File: config.mk
export PLATFORM = ihp-sg13g2
export DESIGN_NAME = neuron_seq
export DESIGN_NICKNAME = d
export VERILOG_FILES = /design/src/rtl/ann_pkg.sv /design/src/rtl/neuron_mac_lane.sv /design/src/rtl/neuron_seq.sv
export SDC_FILE = /design/constraint.sdc
export NUM_CORES = 2
export LEC_CHECK = 0
export CORE_MARGIN = 20
export CORE_UTILIZATION = 39
export CTS_CLUSTER_SIZE = 6
export DETAILED_ROUTE_END_ITERATION = 8
export DONT_BUFFER_PORTS = 1
export MAX_ROUTING_LAYER = Metal4
export PLACE_DENSITY = 0.54
export SLEW_MARGIN = 20
export SYNTH_ARGS = -nofsm -noshare
export SYNTH_HDL_FRONTEND = slang
export SYNTH_SLANG_ARGS = --single-unit
File: constraint.sdc
create_clock -name clk_i -period 15.85 [get_ports clk_i]
set_clock_uncertainty 0.15 [all_clocks]
set_input_delay 3.17 -clock clk_i [delete_from_list [all_inputs] [get_ports clk_i]]
set_output_delay 3.17 -clock clk_i [all_outputs]
set_load 0.03 [all_outputs]
File: src/rtl/ann_pkg.sv
// Shared ANN datapath definitions: word geometry, neuron FSM states and the
// fixed-point floor-shift/clamp helper used by every layer.
package ann_pkg;

  localparam int NEURON_SIZE   = 16;
  localparam int WORD_SIZE     = 16;
  localparam int NEURON_FRAC_W = 8;
  localparam int SAT_W         = 64;

  typedef enum logic [1:0] {
    IDLE = 2'd0,
    ACC  = 2'd1,
    FIN  = 2'd2,
    OUT  = 2'd3
  } neuron_state_e;

  typedef struct packed {
    logic                    sat;
    logic signed [SAT_W-1:0] value;
  } sat_res_t;

  // Floor shift by frac_w, then clamp into the signed word_w range.
  function automatic sat_res_t sat_word(input logic signed [SAT_W-1:0] acc,
                                        input int word_w,
                                        input int frac_w);
    sat_res_t                res;
    logic signed [SAT_W-1:0] shifted;
    logic signed [SAT_W-1:0] hi;
    logic signed [SAT_W-1:0] lo;
    shifted = acc >>> frac_w;
    hi      = (64'sd1 <<< (word_w - 1)) - 64'sd1;
    lo      = -(64'sd1 <<< (word_w - 1));
    if (shifted > hi) begin
      res.sat   = 1'b1;
      res.value = hi;
    end else if (shifted < lo) begin
      res.sat   = 1'b1;
      res.value = lo;
    end else begin
      res.sat   = 1'b0;
      res.value = shifted;
    end
    return res;
  endfunction

endpackage

File: src/rtl/neuron_mac_lane.sv
// One multiplier lane of the time-multiplexed neuron: full-precision signed
// WORD_W x WORD_W product.
module neuron_mac_lane #(
  parameter int WORD_W = 16
) (
  input  logic signed [WORD_W-1:0]   a_i,
  input  logic signed [WORD_W-1:0]   b_i,
  output logic signed [2*WORD_W-1:0] prod_o
);

  assign prod_o = (2*WORD_W)'(a_i) * (2*WORD_W)'(b_i);

endmodule

File: src/rtl/neuron_seq.sv
// Handshaked, time-multiplexed neuron: bias + dot product over LANES lanes per
// beat, then floor shift, clamp and activation (ReLU when NEURON_RELU_EN is defined).
module neuron_seq
  import ann_pkg::*;
#(
  parameter int N_INPUTS = NEURON_SIZE,
  parameter int WORD_W   = WORD_SIZE,
  parameter int LANES    = 4,
  parameter int FRAC_W   = NEURON_FRAC_W
) (
  input  logic                             clk_i,
  input  logic                             rst_i,
  input  logic                             in_valid_i,
  output logic                             in_ready_o,
  input  logic [N_INPUTS-1:0][WORD_W-1:0]  weights_i,
  input  logic [N_INPUTS-1:0][WORD_W-1:0]  x_i,
  input  logic [WORD_W-1:0]                bias_i,
  output logic                             out_valid_o,
  input  logic                             out_ready_i,
  output logic [WORD_W-1:0]                result_o,
  output logic                             sat_o,
  output logic                             busy_o
);

  localparam int BEATS  = N_INPUTS / LANES;
  localparam int ACC_W  = 2*WORD_W + $clog2(N_INPUTS) + 1;
  localparam int BEAT_W = (BEATS > 1) ? $clog2(BEATS) : 1;

  neuron_state_e                      state_r;
  neuron_state_e                      state_nxt_s;
  logic [N_INPUTS-1:0][WORD_W-1:0]    w_r;
  logic [N_INPUTS-1:0][WORD_W-1:0]    x_r;
  logic signed [ACC_W-1:0]            acc_r;
  logic [BEAT_W-1:0]                  beat_r;
  logic signed [2*WORD_W-1:0]         prod_s [LANES];
  logic signed [ACC_W-1:0]            lane_sum_s;
  logic [WORD_W:0]                    fin_s;
  logic [WORD_W-1:0]                  result_r;
  logic                               sat_r;
  logic                               out_valid_r;

  // Shift/clamp the accumulator and apply the activation; returns {sat, word}.
  function automatic logic [WORD_W:0] finish_word(input logic signed [ACC_W-1:0] acc);
    sat_res_t          res;
    logic [WORD_W-1:0] word;
    res  = sat_word(SAT_W'(acc), WORD_W, FRAC_W);
    word = res.value[WORD_W-1:0];
`ifdef NEURON_RELU_EN
    if (word[WORD_W-1]) begin
      word = '0;
    end else begin
      word = word;
    end
`endif
    return {res.sat, word};
  endfunction

  // Operand arrays shift down one beat per ACC cycle, so lane l always reads slot l.
  for (genvar l = 0; l < LANES; l++) begin : g_lane
    neuron_mac_lane #(.WORD_W(WORD_W)) u_lane (
      .a_i    (w_r[l]),
      .b_i    (x_r[l]),
      .prod_o (prod_s[l])
    );
  end

  // Sum of this beat's lane products, sign-extended to accumulator width.
  always_comb begin
    lane_sum_s = '0;
    for (int l = 0; l < LANES; l++) begin
      lane_sum_s = lane_sum_s + ACC_W'(prod_s[l]);
    end
  end

  // Final result word and saturation flag from the completed accumulator.
  always_comb begin
    fin_s = finish_word(acc_r);
  end

  // Next-state logic for the IDLE/ACC/FIN/OUT sequence.
  always_comb begin
    state_nxt_s = state_r;
    case (state_r)
      IDLE: begin
        if (in_valid_i) begin
          state_nxt_s = ACC;
        end else begin
          state_nxt_s = IDLE;
        end
      end
      ACC: begin
        if (beat_r == BEAT_W'(BEATS - 1)) begin
          state_nxt_s = FIN;
        end else begin
          state_nxt_s = ACC;
        end
      end
      FIN: state_nxt_s = OUT;
      OUT: begin
        if (out_ready_i) begin
          state_nxt_s = IDLE;
        end else begin
          state_nxt_s = OUT;
        end
      end
      default: state_nxt_s = IDLE;
    endcase
  end

  // State register.
  always_ff @(posedge clk_i) begin
    if (rst_i) begin
      state_r <= IDLE;
    end else begin
      state_r <= state_nxt_s;
    end
  end

  // Datapath: capture operands, accumulate beats, register the result.
  always_ff @(posedge clk_i) begin
    if (rst_i) begin
      w_r         <= '0;
      x_r         <= '0;
      acc_r       <= '0;
      beat_r      <= '0;
      result_r    <= '0;
      sat_r       <= 1'b0;
      out_valid_r <= 1'b0;
    end else begin
      case (state_r)
        IDLE: begin
          if (in_valid_i) begin
            w_r    <= weights_i;
            x_r    <= x_i;
            acc_r  <= ACC_W'($signed(bias_i)) <<< FRAC_W;
            beat_r <= '0;
          end
        end
        ACC: begin
          acc_r  <= acc_r + lane_sum_s;
          beat_r <= beat_r + BEAT_W'(1);
          w_r    <= w_r >> (LANES * WORD_W);
          x_r    <= x_r >> (LANES * WORD_W);
        end
        FIN: begin
          result_r    <= fin_s[WORD_W-1:0];
          sat_r       <= fin_s[WORD_W];
          out_valid_r <= 1'b1;
        end
        OUT: begin
          if (out_ready_i) begin
            out_valid_r <= 1'b0;
          end
        end
        default: out_valid_r <= 1'b0;
      endcase
    end
  end

  assign in_ready_o  = (state_r == IDLE) && !rst_i;
  assign busy_o      = (state_r != IDLE);
  assign out_valid_o = out_valid_r;
  assign result_o    = result_r;
  assign sat_o       = sat_r;

endmodule

==> qor.yml <==
outcome: "complete, but fails checks"
violations: "fanout limit"
cts_root_buffer: "buf_16"
port_buffers: 0
antenna_found_initial: 2
cts_made_buffers: 113
finalHoldViolCount: 0
powerDensity_nw_per_um2: 52.6
synth_compound_area_share_pct: 20.4
critPathLaunch: "rst_i"
first_pass_iters: 5
cts_buffer_depth: 3
relSlewSlack_pct: 68.5
holdCritPathClass: "register to register"
dp_hpwl_mm: 378
fin_tns_setup_ps: 0
hold_path_startpoint: "x_r[22]"
overflow: 0
synth_commonest_cells: "nand2_1, xnor2_1, a21oi_1"
drv_fanout: 1
muxShareOfSynthArea_pct: 0.328
htreeDepth: 4
nNetsFinal: 14900
synth_area_leaders: "xnor2_1, dfrbpq_1, nand2_1"
synthDistinctLibCells: 42
row_count: 172
drc: 0
cts.clk_slew.worst_paths_ps: 20
ys.flop_type: "dfrbpq_1"
synth_seq_area_share_pct: 16.8
avgViaCountPerCell: 6.26
yosys_warnings: 1
grt_start_max_net_pins: 48
period_needed_ps: 7570
worst_pin_slew_ps: 790
crit_fanout: 47
routabilityCongestion: 0.779
fin_util_pct: 38.9
cts_hold_buf: 0
crit_type: "input port to primary output"
syn2layout_area_growth_pct: -0.945
drv_slew: 0
worstSetupStartpointType: "input port"
final.period_utilization_pct: 47.7
grt_pass1_vias: 87800
dieArea_um2: 481000
reg2reg_from: "w_r[34]"
vias: 90200
synth_top_area_cell: "xnor2_1"
grt_setup_unrepaired: "no"
die_height_um: 694
die_x_um: 694
drt_wl_total_mm: 437
cts_setup_buffers: 0
grt_pass1_wl_mm: 634
clkLatencyLatePin_ps: 400
synth-simple-area-share_pct: 27.5
drtIter0Drc: 4983
track_usage_pct: 15.4
critical_path_required_ps: 12530
cts_resized: 0
maxCapViolations: 0
drive_above_1_share_pct: 1.36
vdd_drop_max_uv: 8910
avgRoutedWirePerCell_um: 30.4
syn_inst: 14400
reg2reg_slack_ps: 8360
synthesis.area_um2: 167000
synth_xor_area_share_pct: 22.9
coreArea_um2: 425000
cp_data_arrival_time_ps: 4250
taps: 0
synth_comb_area_leader: "simple AND/OR/NAND/NOR gates"
antenna_left: 0
leakage_uw: 16.7
synth_top_cell_area_share_pct: 17.1
synth-seq-cells: 571
synth.most_common_cell: "nand2_1"
setup_viol: 0
io_pins: 552
initial_core_util_pct: 39.2
cts_tree: "done"
synth_area_per_cell_um2: 11.6
max_freq_mhz: 132
cp-end-kind: "primary output"
cts.sinks: 571
-- cell usage in the layout, fill, tap and decap left out, drive strengths merged, types with 59 or more instances in the layout --
cell,count
buf,1189
dfrbpq,571
and2,278
a221oi,101
nor2,1339
o21ai,1126
inv,264
nor2b,159
nand2,2592
a21oi,1555
xor2,664
a22oi,419
or2,259
nor3,136
nand4,217
tiehi,571
a21o,281
nand2b,245
and3,59
xnor2,1965
or3,59
nand3,202
-- layer usage --
metal / track usage (%) / wire [um]
Metal3: 19.7 / 209000
Metal4: 0.224 / 16600
Metal5: - / 0
Metal2: 25.5 / 212000
-- cells by family (layout without fill, tap and decap cells) --
group / after synthesis / count (layout)
AND/OR/NAND/NOR: 5667 / 5667
AO/OA/AOI/OAI: 3482 / 3482
XOR/XNOR: 2629 / 2629
buffers and inverters: 1979 / 1453
flip-flops: 571 / 571
multiplexers: 30 / 30
other: 1 / 572
-- critical path, cell delays in order --
cell,delay [ps]
buf_8,60
buf_1,110
buf_8,90
buf_1,90
buf_1,120
buf_1,140
buf_1,170
nor2_1,290
-- flip-flops by register name, indices dropped and copies added, names as in the netlist --
register / flops
beat_r: 2
result_o: 16
out_valid_o: 1
w_r: 256
state_r: 2
x_r: 256
sat_o: 1
acc_r: 37
-- layout make-up --
class	count	area, um2
tie	571	4140
inverter	263	1430
antenna	1	5.44
clock buffer	114	5150
fill	28400	260000
multi-input combinational	11800	119000
clock inverter	1	7.26
sequential	571	28000
timing repair buffer	1075	7850
-- power breakdown --
part | switching, uW | internal (uW) | total (uW)
Combinational | 3130 | 1790 | 4920
Clock | 523 | 1040 | 1580
Sequential | 81.8 | 2100 | 2180
Total | 3730 | 4930 | 8680
-- stage by stage --
stage               hold slack (ps)  instance area (um2)  cells  power, uW  setup slack, ps
finish                          151               165000  14400       8680             8280
global placement                139               160000  14300       7060             8300
CTS                            29.8               165000  14400       8670             8270
global route                   76.7               165000  14400       9270             7680
floorplan                       131               171000  14900       6090             8660
detailed placement              144               160000  14300       7080             8280
-- worst paths after layout --
path,endpoint,depth (start not counted)
worst max-delay path,in_ready_o,8
worst min-delay path,x_r[22],2
worst max register to register,acc_r[36],41
worst min register to register,x_r[22],2
No activity file was read; power rests on OpenSTA's default activity.
